`config.mk`:
```
export PLATFORM = asap7
export DESIGN_NAME = bus_arbiter
export DESIGN_NICKNAME = d
export VERILOG_FILES = /design/src/rtl/bus_arbiter.sv
export SDC_FILE = /design/constraint.sdc
export NUM_CORES = 1
export LEC_CHECK = 0
export BUFFER_PORTS_ARGS = -buffer_cell BUFx4_ASAP7_75t_R
export CORE_MARGIN = 2
export CORE_UTILIZATION = 50
export CORNER = BC
export CTS_BUF_LIST = BUFx4_ASAP7_75t_R
export CTS_CLUSTER_DIAMETER = 5
export DETAILED_ROUTE_END_ITERATION = 7
export GPL_TIMING_DRIVEN = 0
export PLACE_DENSITY_LB_ADDON = 0.25
export SLEW_MARGIN = 20
export SYNTH_ARGS = -nofsm -noshare
export SYNTH_HDL_FRONTEND = slang
export SYNTH_SLANG_ARGS = --single-unit
```
`constraint.sdc`:
```
# times in ps, capacitances in fF
create_clock -name i_clk -period 580 [get_ports i_clk]
set_input_delay 87 -clock i_clk [delete_from_list [all_inputs] [get_ports i_clk]]
set_output_delay 87 -clock i_clk [all_outputs]
set_load 5 [all_outputs]
```
`src/rtl/bus_arbiter.sv`:
```
// Two-master round-robin bus arbiter with 9-region address decode and timeout.
// Latency: unmapped access acks 1 cycle after grant; mapped acks 1 cycle after peripheral ack.
// Backpressure: one transfer in flight; requesters hold req until their ack pulse.
//
// Ports:
//   i_clk, i_rst             clock, synchronous active-high reset
//   i_m0_* / o_m0_*          instruction-fetch master (req/addr/we/wdata/wstrb, ack/rdata/err)
//   i_m1_* / o_m1_*          data master, same set
//   o_sel                    one-hot region select (valid only while waiting on a peripheral)
//   o_addr/o_we/o_wdata/o_wstrb  latched transfer fields, driven only while waiting
//   i_ack, i_rdata           per-region completion and read data (region n at [32n+31:32n])
module bus_arbiter #(
  parameter logic [31:0] BOOT_SIZE = 32'h0000_2000,
  parameter int          XV6_EN    = 0,
  parameter int          TIMEOUT   = 256
) (
  input  logic         i_clk,
  input  logic         i_rst,
  input  logic         i_m0_req,
  input  logic [31:0]  i_m0_addr,
  input  logic         i_m0_we,
  input  logic [31:0]  i_m0_wdata,
  input  logic [3:0]   i_m0_wstrb,
  output logic         o_m0_ack,
  output logic [31:0]  o_m0_rdata,
  output logic         o_m0_err,
  input  logic         i_m1_req,
  input  logic [31:0]  i_m1_addr,
  input  logic         i_m1_we,
  input  logic [31:0]  i_m1_wdata,
  input  logic [3:0]   i_m1_wstrb,
  output logic         o_m1_ack,
  output logic [31:0]  o_m1_rdata,
  output logic         o_m1_err,
  output logic [8:0]   o_sel,
  output logic [31:0]  o_addr,
  output logic         o_we,
  output logic [31:0]  o_wdata,
  output logic [3:0]   o_wstrb,
  input  logic [8:0]   i_ack,
  input  logic [287:0] i_rdata
);

  localparam int CW = $clog2(TIMEOUT);
  localparam logic [31:0] ERR_DATA = 32'hDEAD_BEEF;

  typedef enum logic [1:0] {S_IDLE, S_WAIT, S_RESP} state_t;

  state_t        state_q, state_d;
  logic          last_m1_q;   // last grant went to M1
  logic          gnt_m1_q;    // master owning the current transfer
  logic [8:0]    sel_q;
  logic [31:0]   addr_q, wdata_q, rdata_q;
  logic          we_q, err_q;
  logic [3:0]    wstrb_q;
  logic [CW-1:0] cnt_q;

  logic          any_req, grant_m1;
  logic [31:0]   req_addr, req_wdata;
  logic          req_we;
  logic [3:0]    req_wstrb;
  logic [8:0]    dec_sel;
  logic          dec_hit;
  logic          ack_hit, timeout_hit;
  logic [31:0]   sel_rdata;

  // Round robin: on a tie the master that was not served last wins.
  assign any_req   = i_m0_req | i_m1_req;
  assign grant_m1  = i_m1_req & (~i_m0_req | ~last_m1_q);
  assign req_addr  = grant_m1 ? i_m1_addr  : i_m0_addr;
  assign req_we    = grant_m1 ? i_m1_we    : i_m0_we;
  assign req_wdata = grant_m1 ? i_m1_wdata : i_m0_wdata;
  assign req_wstrb = grant_m1 ? i_m1_wstrb : i_m0_wstrb;

  // Boot region takes priority over the nibble decode; an empty dec_sel means unmapped.
  always_comb begin
    dec_sel = '0;
    dec_hit = 1'b0;
    if (req_addr < BOOT_SIZE) begin
      dec_sel = 9'h001;
      dec_hit = 1'b1;
    end else if (req_addr[31:28] >= 4'h1 && req_addr[31:28] <= 4'h7) begin
      dec_sel = 9'(1) << req_addr[31:28];
      dec_hit = 1'b1;
    end else if (req_addr[31:28] == 4'h8 && XV6_EN != 0) begin
      dec_sel = 9'h100;
      dec_hit = 1'b1;
    end
  end

  always_comb begin
    sel_rdata = '0;
    for (int n = 0; n < 9; n++) begin
      if (sel_q[n]) sel_rdata = sel_rdata | i_rdata[32*n +: 32];
    end
  end

  // Only the selected region's ack counts; it beats a simultaneous timeout.
  assign ack_hit     = |(i_ack & sel_q);
  assign timeout_hit = (cnt_q == CW'(TIMEOUT - 1));

  always_comb begin
    state_d = state_q;
    case (state_q)
      S_IDLE:  if (any_req) state_d = dec_hit ? S_WAIT : S_RESP;
      S_WAIT:  if (ack_hit || timeout_hit) state_d = S_RESP;
      S_RESP:  state_d = S_IDLE;
      default: state_d = S_IDLE;
    endcase
  end

  always_ff @(posedge i_clk) begin
    if (i_rst) begin
      state_q   <= S_IDLE;
      last_m1_q <= 1'b1;
      gnt_m1_q  <= 1'b0;
      sel_q     <= '0;
      addr_q    <= '0;
      we_q      <= 1'b0;
      wdata_q   <= '0;
      wstrb_q   <= '0;
      rdata_q   <= '0;
      err_q     <= 1'b0;
      cnt_q     <= '0;
    end else begin
      state_q <= state_d;
      case (state_q)
        S_IDLE: begin
          cnt_q <= '0;
          if (any_req) begin
            last_m1_q <= grant_m1;
            gnt_m1_q  <= grant_m1;
            addr_q    <= req_addr;
            we_q      <= req_we;
            wdata_q   <= req_wdata;
            wstrb_q   <= req_wstrb;
            sel_q     <= dec_sel;
            err_q     <= ~dec_hit;
            rdata_q   <= dec_hit ? 32'h0 : ERR_DATA;
          end
        end
        S_WAIT: begin
          cnt_q <= cnt_q + 1'b1;
          if (ack_hit) begin
            rdata_q <= we_q ? 32'h0 : sel_rdata;
            err_q   <= 1'b0;
          end else if (timeout_hit) begin
            rdata_q <= ERR_DATA;
            err_q   <= 1'b1;
          end
        end
        default: cnt_q <= '0;
      endcase
    end
  end

  always_comb begin
    o_sel   = '0;
    o_addr  = '0;
    o_we    = 1'b0;
    o_wdata = '0;
    o_wstrb = '0;
    if (state_q == S_WAIT) begin
      o_sel   = sel_q;
      o_addr  = addr_q;
      o_we    = we_q;
      o_wdata = wdata_q;
      o_wstrb = wstrb_q;
    end
  end

  assign o_m0_ack   = (state_q == S_RESP) & ~gnt_m1_q;
  assign o_m1_ack   = (state_q == S_RESP) &  gnt_m1_q;
  assign o_m0_rdata = o_m0_ack ? rdata_q : 32'h0;
  assign o_m1_rdata = o_m1_ack ? rdata_q : 32'h0;
  assign o_m0_err   = o_m0_ack & err_q;
  assign o_m1_err   = o_m1_ack & err_q;

endmodule
```
==> Yosys cells after proc, flatten, opt, wreduce, memory -nomap -nowiden <==
Cells that the tools add are included.
{ "word_totals": {"regBits": 123, "output_inout_bits": 146} }
{ "op_classes": {"add_sub_neg": 1, "order_cmp": 3, "n_eq_ne": 6, "n_shift": 1, "mux": 38, "bitwise": 21, "n_reduce_logical": 9} }
{ "op_table": {"columns": ["operator", "n"], "rows": [
  ["$mux 32", 20],
  ["$or 32x32->32", 8],
  ["$pmux 32 s2", 1],
  ["$lt 32x14->1 const B", 1],
  ["$mux 9", 3],
  ["$and 9x9->9", 1],
  ["$reduce_or 9->1", 1],
  ["$shl 1x4->9 const A", 1],
  ["$add 8x1->8 const B", 1],
  ["$eq 8x8->1 const B", 1],
  ["$mux 4", 2],
  ["$mux 1", 7],
  ["$mux 2", 3],
  ["$and 1x1->1", 5],
  ["$not 1->1", 5],
  ["$ge 4x1->1 const B", 1],
  ["$le 4x3->1 const B", 1],
  ["$ne 2x2->1 const B", 2],
  ["$pmux 2 s2", 1],
  ["$reduce_and 2->1", 2],
  ["$ne 3x3->1 const B", 1],
  ["$reduce_and 3->1", 1],
  ["$eq 2x1->1 const B", 1],
  ["$eq 2x2->1 const B", 1],
  ["7 further kinds", 8]
]} }

==> Longest topological paths before layout <==
Gate-level depths: netlist of run 1.
{ "depth": {"depth_word": 20, "mapped_depth": 9} }

==> Worst setup path after synthesis of run 1 <==
Ideal clock, no wire load.
{ "synth_timing": {"kind": "input port to flip-flop", "from": "input port i_m0_req", "to": "register err_q", "arrival_ps": 258.7, "setup_slack_ps": 311.2, "stages": 8, "path_buffers": 2, "cell_sequence": "BUFx6f INVx3 OA21x2 OR5x1 AO221x1 OA211x2 BUFx6f OA211x2"} }
{ "synth_between": {"elab_chain_len": 11, "word_cells_on_any_way": 16} }
{ "synth_lines": {"columns": ["item", "line_no", "rtl"], "rows": [
  ["start: declaration", "19", "input logic i_m0_req,"],
  ["branches (longest 11 deep; another with $lt 32x14->1)", null, null],
  ["end signal: assignment", "138", "err_q <= ~dec_hit;"],
  ["end: declaration", "54", "logic we_q, err_q;"]
]} }
Parallel ways; which one is timed is not known. The select of a mux whose other input is x is not followed.
A chain may end at the register's enable or synchronous reset.

==> Final worst setup path of run 1 <==
{ "layout_timing": {"from": "register state_q[0]", "to": "output port o_addr[23]"} }
{ "layout_between": {"elab_chain_len": 2} }
{ "layout_lines": {"columns": ["item", "line_no", "rtl"], "rows": [
  ["start: declaration", "49", "state_t state_q, state_d;"],
  ["start signal: assignment", "126", "state_q <= state_d;"],
  ["$eq 2x1->1", "163", "if (state_q == S_WAIT) begin"],
  ["$mux 32", "163", null],
  ["end: declaration", "36", "output logic [31:0] o_addr,"]
]} }
Every way passes these cells.

==> metrics, run 1 <==
status=finished, final reports clean; sequential share of the synthesized area=between 20 and 30%; Max Cap Violations=0; most used cell, CP=BUFx2; worst-margin pin slew=59.2 ps; CTS Buf Count=17; crit-path max FO=10; post-synth top area share=28.8%; worst hold start=i_rst; Worst-Skew Late Latency=55 ps; switch share=35.5%; largest net degree at the start of global routing=17; YS warnings=1; CTS sink cnt=~120; aggregate routed wire length=around 5.5 mm; Resize count post-CTS=0; reg2reg setup slack=about 330 ps; Vias=13500; vias in the first global route=12300; worst reg2reg path startpoint=last_m1_q; Reg2Reg Depth=9; crit path DAT=approximately 260 ps; Setup TNS Final=0 ps; Netlist cell types=32; Total Power=1130 uW; core area=240 um^2; fin nets=2021; Max Slew Vio Count=0; Initial Util=51.4%; HP Class=input pin to flip-flop; Die Ht=19.7 um; vias per inst=7.89; share of layout cells above drive strength 1=between 50% and 60%; Worst path top cell family by delay=buffers and inverters; clock share of power=19.8%; P_int=730 uW; Port Buf Inserts=548; Hold Crit Depth=2; Die ar.=388 um^2; Mapped Cells=~1000; CTS Hold Bufs=0; kind of critical path=flip-flop to output pin; NetSw=around 400 uW; Place WS=278 ps; origin of the worst setup path=state_q[0]; Die W=around 20 um; WL/cell=between 3 and 4 um; Final Cycle Share=60.7%; Hold Vio Cnt, Final=0; DR pass1 iterations=4; clk buf depth=2; Setup-failing EPs final=0; Logic pwr share=approximately two fifths; DR iter-0 viols=405; global-route wire length before repair=roughly 7.7 mm; row count=57; Reg clk slew, reported paths=~18 ps; grt ovf=0; Placer Congestion=approximately 0.65; Worst setup SP type=flip-flop; Area contributors post-synth=DFFHQNx1, OA211x2, NOR2x1, AO22x1, NAND2x1; power share of the sequential group=38.6%; fin cells=1708; hold worst-path end=addr_q[31]; Post-CTS Setup Bufs=0; CP endpoint kind=output pin; Top-Level Pins=585; Mean Syn Cell Area=0.122 um^2; RSZ-0062 raised after global routing=no; Diodes inserted=0; Root Buffer=BUFx4; Crit-path slowest cell=DFFHQNx1; Final WS setup=228 ps; Min Clock Period, post-route=352 ps; H-tree depth=4; P per Cell Area=6100 mW/mm^2; placed cells=roughly 1700; synthesized flop and latch total=122; Crit path required time=493 ps; Netlist Area Pre-Place=123 um^2; Mapped Nets=1454; largest area contributor in the netlist=DFFHQNx1; area grow syn2layout=50.4%; CTS tree=done; Leakage Power=0.126 uW; Setup Skew=4.13 ps; Post-DP HPWL=between 4 and 5 mm; crit-path max cell delay=46 ps; Critical path buffers and inverters=4; max_slew headroom=81.5%; Worst R2R End=rdata_q[16]; DRC=0; gr usage total=16.2%; critical path cell sequence=INVx2, NAND2x1, BUFx2, BUFx2, NOR2x1, BUFx4; antenna viol nets, final=0; Peak supply drop=2330 uV; Fmax=2.84 GHz
power by group through the flow:
stage          Clock, uW  Sequential (uW)  Combinational, uW
3_5_place_dp           0              447                467
3_3_place_gp           0              446                463
5_1_grt              234              438                486
4_1_cts              223              436                468
2_1_floorplan          0              441                305
6_report             224              437                471
cell usage after synthesis:
master and instances:
AND2x2 76, AND3x1 18, AND4x1 3, AND5x1 1, AO211x2 2, AO21x1 71
AO21x2 1, AO221x1 49, AO22x1 81, AO32x1 11, AOI211x1 2, AOI21x1 4
AOI22x1 4, BUFx2 95, BUFx3 4, BUFx6f 5, DFFHQNx1 122, INVx1 23
INVx2 1, INVx3 1, INVx4 1, NAND2x1 103, NOR2x1 136, OA211x2 128
OA21x2 8, OAI21x1 2, OR2x2 4, OR3x1 40, OR4x1 14, OR5x1 3
TIELOx1 1, XOR2x2 1
flip-flops by register name, indices dropped and copies added (netlist names):
signal     cells
addr_q        32
rdata_q       32
wdata_q       32
cnt_q          8
sel_q          8
wstrb_q        4
state_q        2
err_q          1
gnt_m1_q       1
last_m1_q      1
we_q           1
how the worst max path moves through the flow:
| stage | depth (start not counted) | end |
|---|---|---|
| 5_1_grt | 6 | o_addr[23] |
| 4_1_cts | 6 | o_addr[23] |
| 3_3_place_gp | 8 | rdata_q[15] |
| 6_report | 6 | o_addr[23] |
| 2_1_floorplan | 8 | err_q |
| 3_5_place_dp | 8 | rdata_q[30] |
per-layer routing:
metal	vias up	global-route usage [%]	wire length, um
M1	4861	-	-
M2	6699	31.6	1590
M3	1495	28.1	2210
M4	404	11.3	1090
M5	14	9.66	611
M6	2	0	7
M7	-	0	0
worst register-to-register path: stages, from the launching register on:
cell,delay [ps]
DFFHQNx1,40
BUFx6f,17
INVx4,9
AO21x2,21
BUFx6f,17
OR4x1,29
AO221x1,31
OA211x2,35
BUFx6f,22
OA211x2,23
final cells by class:
type / count / area (um^2)
plain buffers: 104 / 8.00
fillers: 1329 / 54.6
well taps: 114 / 3.32
inverters: 26 / 1.22
clock buffers: 17 / 1.74
tie cells: 1 / 0.0437
flip-flops and latches: 122 / 35.6
clock inverters: 14 / 1.22
multi-input cells: 762 / 78.6
repair buffers: 548 / 55.9
metrics by stage:
stage | hold WS (ps) | util, % | instance area, um^2
floorplan | 43.7 | - | 123
global placement | 44.6 | 76.1 | 183
detailed placement | 45.0 | 76.1 | 183
CTS | 43.3 | 77.3 | 186
global route | 41.4 | 77.3 | 186
finish | 44.4 | 77.3 | 186
cell usage in the layout (no fill, tap or decap), types with 5 or more instances in the layout:
cell type / instances
AO221x1: 49
AND3x1: 18
AND2x2: 76
AO32x1: 11
NOR2x1: 136
NAND2x1: 103
BUFx6f: 5
OA21x2: 8
INVx3: 6
OR3x1: 40
BUFx2: 95
INVx1: 23
AO21x1: 71
BUFx4: 565
DFFHQNx1: 122
OA211x2: 128
OR4x1: 14
AO22x1: 81
cells by family after synthesis:
| kind of cell | count (synthesis) | share of synthesized area, % |
|---|---|---|
| other | 1 | 0.0354 |
| and+or+nand+nor | 398 | 28.5 |
| buffers and inverters | 130 | 7.48 |
| AOI/OAI and AO/OA | 363 | 35.0 |
| xor gates and xnor gates | 1 | 0.130 |
| DFF | 122 | 28.8 |
No activity file was read; power rests on OpenSTA's default activity.
==> run 2: changes to the inputs <==
--- a/config.mk
+++ b/config.mk
@@ -7,7 +7,7 @@
 export LEC_CHECK = 0
 export BUFFER_PORTS_ARGS = -buffer_cell BUFx4_ASAP7_75t_R
 export CORE_MARGIN = 2
-export CORE_UTILIZATION = 50
+export CORE_UTILIZATION = 47
 export CORNER = BC
 export CTS_BUF_LIST = BUFx4_ASAP7_75t_R
 export CTS_CLUSTER_DIAMETER = 5
==> constraint.sdc (replaced) <==
# times in ps, capacitances in fF
create_clock -name i_clk -period 350 [get_ports i_clk]
set_input_delay 52.5 -clock i_clk [delete_from_list [all_inputs] [get_ports i_clk]]
set_output_delay 52.5 -clock i_clk [all_outputs]
set_load 5 [all_outputs]
==> run 2 against run 1 <==
Effect of this change:
- via count fell by 1.4%
- global-route usage fell by 1.0 points
- critical path type unchanged
- clock-buffer cell count rose by 2
- power rose by 63%
- first-iteration DRC count fell by 14%
- sequential share of layout area barely moved
- critical path depth did not move
- utilization fell by 5.2 points
- worst hold slack got worse by 33 ps
- largest cell class unchanged
- design area fell by 0.10%
- largest power group unchanged
- final cell count rose by 0.18%
- combinational power rose by 65%
==> metrics, run 2 (same netlist as run 1, synthesis figures left out) <==
kind of critical path=flip-flop to output pin; commonest non-fill, non-tap cells in the layout=BUFx4, NOR2x1, OA211x2, DFFHQNx1, NAND2x1; Critical path buffers and inverters=4 (unchanged); Port Buf Inserts=548 (unchanged); DRC=0 (unchanged); Total Power=1840 uW (+63%); Crit path required time=298 ps (-196 ps); Die ar.=408 um^2 (+5.1%); fin nets=2021 (unchanged); global-route wire length before repair=7.56 mm (-1.8%); Diodes inserted=0 (unchanged); RSZ-0062 raised after global routing=no; core area=257 um^2 (+7.1%); Final Cycle Share=90.8%; worst-margin pin slew=56.9 ps (-2.29 ps); Reg area=35.6 um^2 (unchanged); Root Buffer=BUFx4; vias per inst=7.77 (-1.6%); Worst setup SP type=flip-flop; top flop regs=addr_q (32), rdata_q (32), wdata_q (32); status=finished, final reports clean; DR pass1 iterations=4 (unchanged); final core utilization=72.1% (-5.2 points); crit path DAT=265 ps (about the same); WL/cell=3.19 um (-1.2%); commonest non-fill, non-tap cell in the layout=BUFx4; CTS sink cnt=122 (unchanged); antenna viol nets, final=0 (unchanged); clk buf depth=2 (unchanged); critical path cell sequence=INVx2, NAND2x1, BUFx2, BUFx2, NOR2x1, BUFx4; Top-Level Pins=585 (unchanged); H-tree depth=4 (unchanged); CTS tree=done; worst hold start=i_rst; row count=59 (+3.5%); P per Cell Area=9920 mW/mm^2 (+63%); Max Slew Vio Count=0 (unchanged); most used cell, CP=BUFx2; Reg2Reg Depth=8 (-1); max_slew headroom=82.2% (+0.71 points); Resize count post-CTS=0 (unchanged); Leakage Power=0.125 uW (-0.26%); largest net degree at the start of global routing=17 (unchanged); aggregate routed wire length=5.45 mm (-1.1%); Fmax=3.15 GHz; CP endpoint kind=output pin; DR iter-0 viols=347 (-14%); crit-path max FO=10 (unchanged); Setup-failing EPs final=0 (unchanged); Die Ht=20.2 um (+2.5%); Worst path top cell family by delay=buffers and inverters; Placer Congestion=0.628 (-3.9%); reg2reg setup slack=106 ps (-228 ps); # fillers=1421 (+6.9%); Peak supply drop=4400 uV (+89%); grt ovf=0 (unchanged); Max Cap Violations=0 (unchanged); Hold Vio Cnt, Final=0 (unchanged); Initial Util=48.0% (-3.4 points); Setup TNS Final=0 ps (unchanged); area grow syn2layout=50.3%; Post-DP HPWL=4.61 mm (-1.1%); vias in the first global route=12200 (-0.67%); Min Clock Period, post-route=318 ps; Hold Crit Depth=2 (unchanged); CTS Buf Count=17 (unchanged); hold worst-path end=state_q[0]; gr usage total=15.2% (-1.0 points); Die W=20.2 um (+2.5%); Post-CTS Setup Bufs=0 (unchanged); Setup Skew=3.38 ps (-0.746 ps); Vias=13300 (-1.4%); crit-path max cell delay=45 ps (about the same); Reg clk slew, reported paths=16 ps (-2 ps); share of layout cells above drive strength 1=56.8% (about the same); worst reg2reg path startpoint=cnt_q[0]; HP Class=input pin to flip-flop; CTS Hold Bufs=0 (unchanged); Crit-path slowest cell=DFFHQNx1; Worst R2R End=rdata_q[18]; Worst-Skew Late Latency=54 ps (about the same); area of the multi-input gates=78.6 um^2 (unchanged)
run 2: changes by cell type in the layout (fill, tap and decap cells not counted), sizes merged:
cell  previous run  this run
INV             40        37
BUF            669       671
run 2: how the worst max path moves through the flow:
stage	depth (start not counted)	end	slack, ps	start
3_5_place_dp	8	rdata_q[9]	84	i_m1_req
4_1_cts	6	o_addr[25]	35	state_q[0]
3_3_place_gp	8	rdata_q[9]	85	i_m1_req
6_report	6	o_addr[25]	32	state_q[0]
2_1_floorplan	8	err_q	116	i_m0_req
5_1_grt	6	o_addr[29]	22	state_q[0]
run 2: per-layer routing:
layer	part of all wire, %	wire length [um]	GRT usage [%]
M2	31	1670	29.4
M3	40	2190	26.4
M5	11	577	8.85
M7	0	0	0
M4	19	1010	10.9
M6	0.037	2	0
run 2: power breakdown:
group | internal [uW] | switching, uW
combinational | 424 | 354
clock | 140 | 200
sequential | 645 | 76.6
run 2: final cells by class:
class / count / share of cell area [%]
Sequential cell: 122 / 19.2
Tap cell: 118 / 1.86
Clock inverter: 11 / 0.385
Buffer: 104 / 4.32
Inverter: 26 / 0.660
Tie cell: 1 / 0.0236
Clock buffer: 19 / 1.05
Timing Repair Buffer: 548 / 30.2
Multi-Input combinational cell: 762 / 42.4
run 2: metrics by stage:
stage | area [um^2] | cells | setup WS (ps) | hold WS (ps)
2_1_floorplan | 123 | 1015 | 116 | 43.7
3_5_place_dp | 183 | 1681 | 84.4 | 45.4
5_1_grt | 185 | 1711 | 21.6 | 8.86
4_1_cts | 185 | 1711 | 34.7 | 9.59
3_3_place_gp | 183 | 1681 | 84.8 | 44.6
6_report | 185 | 1711 | 32.1 | 11.3
==> run 3: changes to the inputs <==
--- a/config.mk
+++ b/config.mk
@@ -6,6 +6,7 @@
 export NUM_CORES = 1
 export LEC_CHECK = 0
 export BUFFER_PORTS_ARGS = -buffer_cell BUFx4_ASAP7_75t_R
+export CORE_ASPECT_RATIO = 1.1
 export CORE_MARGIN = 2
 export CORE_UTILIZATION = 47
 export CORNER = BC
==> run 3 against run 2 <==
Effect of this change:
- worst setup slack better by 8.2 ps
- critical path type unchanged
- non-clock buffer count stayed put
- sequential cell count did not move
- largest cell class unchanged
- register-to-register slack hardly changed
- clock power rose by 22%
- first-iteration DRC count up 48%
- global-route usage rose by 0.10 points
==> metrics, run 3 (same netlist as run 1, synthesis figures left out) <==
grt ovf=0 (unchanged); most used cell, CP=BUFx2; gr usage total=15.3% (+0.10 points); RSZ-0062 raised after global routing=no; max_slew headroom=81.8% (-0.41 points); DR iter-0 viols=515 (+48%); Setup TNS Final=0 ps (unchanged); Max Cap Violations=0 (unchanged); antenna viol nets, final=0 (unchanged); Worst path top cell family by delay=buffers and inverters; final instance area=187 um^2 (+0.83%); aggregate routed wire length=5.46 mm (+0.17%); status=finished, final reports clean; commonest non-fill, non-tap cell in the layout=BUFx4; Die Ht=21.0 um (+3.9%); Worst setup SP type=flip-flop; Leakage Power=0.126 uW (+0.61%); worst hold start=i_rst; worst-margin pin slew=58.2 ps (+1.33 ps); Fmax=3.23 GHz (+2.7%); P per Cell Area=10200 mW/mm^2 (+3.1%); critical path cell sequence=INVx2, NAND2x1, BUFx2, BUFx2, NOR2x1, BUFx4; CTS sink cnt=122 (unchanged); Root Buffer=BUFx4; Crit-path slowest cell=DFFHQNx1; Worst R2R End=rdata_q[21]; clk buf depth=2 (unchanged); CP endpoint kind=output pin; kind of critical path=flip-flop to output pin; Min Clock Period, post-route=310 ps (-8.25 ps); Area after DPL=183 um^2 (about the same); Resize count post-CTS=0 (unchanged); worst reg2reg path startpoint=last_m1_q; CTS Buf Count=17 (unchanged); Top-Level Pins=585 (unchanged); crit path DAT=257 ps (-8 ps); Place WS=83.4 ps (-0.936 ps); share of layout cells above drive strength 1=56.9% (about the same); Setup-failing EPs final=0 (unchanged); Reg2Reg Depth=9 (+1); Crit path required time=298 ps (about the same); CTS Hold Bufs=0 (unchanged); top flop regs=addr_q (32), rdata_q (32), wdata_q (32); Final Cycle Share=88.5% (-2.4 points); global-route wire length before repair=7.62 mm (+0.74%); DR pass1 iterations=4 (unchanged); Port Buf Inserts=548 (unchanged); vias per inst=7.75 (-0.15%); row count=62 (+5.1%); Hold Vio Cnt, Final=0 (unchanged); DRC=0 (unchanged); HP Class=input pin to flip-flop; CTS tree=done; Diodes inserted=0 (unchanged); Die ar.=408 um^2 (about the same); vias in the first global route=12100 (-1.1%); reg2reg setup slack=105 ps (about the same); Final WS setup=40.3 ps (+8.25 ps); crit-path max cell delay=46 ps (about the same); fin nets=2021 (unchanged); Post-DP HPWL=4.60 mm (-0.31%); Max Slew Vio Count=0 (unchanged); Reg clk slew, reported paths=18 ps (+2 ps); Initial Util=47.9% (-0.079 points); Total Power=1910 uW (+3.9%); core area=258 um^2 (+0.16%); Worst-Skew Late Latency=55 ps (about the same); area grow syn2layout=51.5%; Die W=19.4 um (-3.7%); Setup Skew=3.65 ps (+0.263 ps); Peak supply drop=3970 uV (-9.7%); H-tree depth=4 (unchanged); WL/cell=3.18 um (-0.30%); crit-path max FO=10 (unchanged); Hold Crit Depth=2 (unchanged); Vias=13300 (+0.32%); commonest non-fill, non-tap cells in the layout=BUFx4, NOR2x1, OA211x2, DFFHQNx1, NAND2x1; largest net degree at the start of global routing=17 (unchanged); hold worst-path end=sel_q[0]; Placer Congestion=0.628 (about the same); Critical path buffers and inverters=4 (unchanged); Post-CTS Setup Bufs=0 (unchanged)
## run 3: cell types whose count changed in the layout (fill, tap and decap cells not counted)
cell,change
CKINVDCx6p67,+2
INVx6,+4
BUFx4,-2
CKINVDCx5p33,+1
INVx5,+3
INVx3,-1
INVx2,-8
INVx8,+1
INVx4,+2
## run 3: worst max path at each step
stage                    start          end  cells after the start
global placement      i_m1_req  rdata_q[12]                      8
floorplan             i_m0_req        err_q                      8
finish              state_q[0]   o_addr[18]                      6
global route        state_q[0]   o_addr[17]                      6
CTS                 state_q[0]   o_addr[13]                      6
detailed placement    i_m1_req  rdata_q[27]                      8
## run 3: per-stage QoR
| stage | utilization (%) | hold WS [ps] | cells |
|---|---|---|---|
| after floorplan | - | 43.7 | 1015 |
| after global placement | 71.0 | 44.6 | 1687 |
| after detailed placement | 71.0 | 44.8 | 1687 |
| after CTS | 72.6 | 7.05 | 1719 |
| after global routing | 72.6 | 6.39 | 1719 |
| final | 72.6 | 8.98 | 1719 |
## run 3: power by group
part	total [uW]	leakage, uW	internal [uW]	switching [uW]
clock network	415	0.00265	153	262
logic	778	0.104	424	353
registers	720	0.0196	643	76.4
total	1910	0.126	1220	692
## run 3: cell type report
type	instances	area, um^2
Timing Repair Buffer	548	55.9
Buffer	104	8.00
Inverter	26	1.22
Sequential cell	122	35.6
Multi-Input combinational cell	762	78.6
Clock buffer	17	1.74
Fill cell	1434	70.7
Clock inverter	15	2.29
Tap cell	124	3.62
Tie cell	1	0.0437
## run 3: routing by layer
| metal | part of all wire [%] | wire, um | track usage (%) | vias up |
|---|---|---|---|---|
| M2 | 29 | 1570 | 27.5 | 6676 |
| M4 | 19 | 1050 | 11.7 | 386 |
| M5 | 10 | 561 | 8.53 | 0 |
| M1 | - | - | - | 4862 |
| M7 | 0 | 0 | 0 | - |
| M6 | 0 | 0 | 0 | 0 |
| M3 | 42 | 2280 | 28.1 | 1404 |
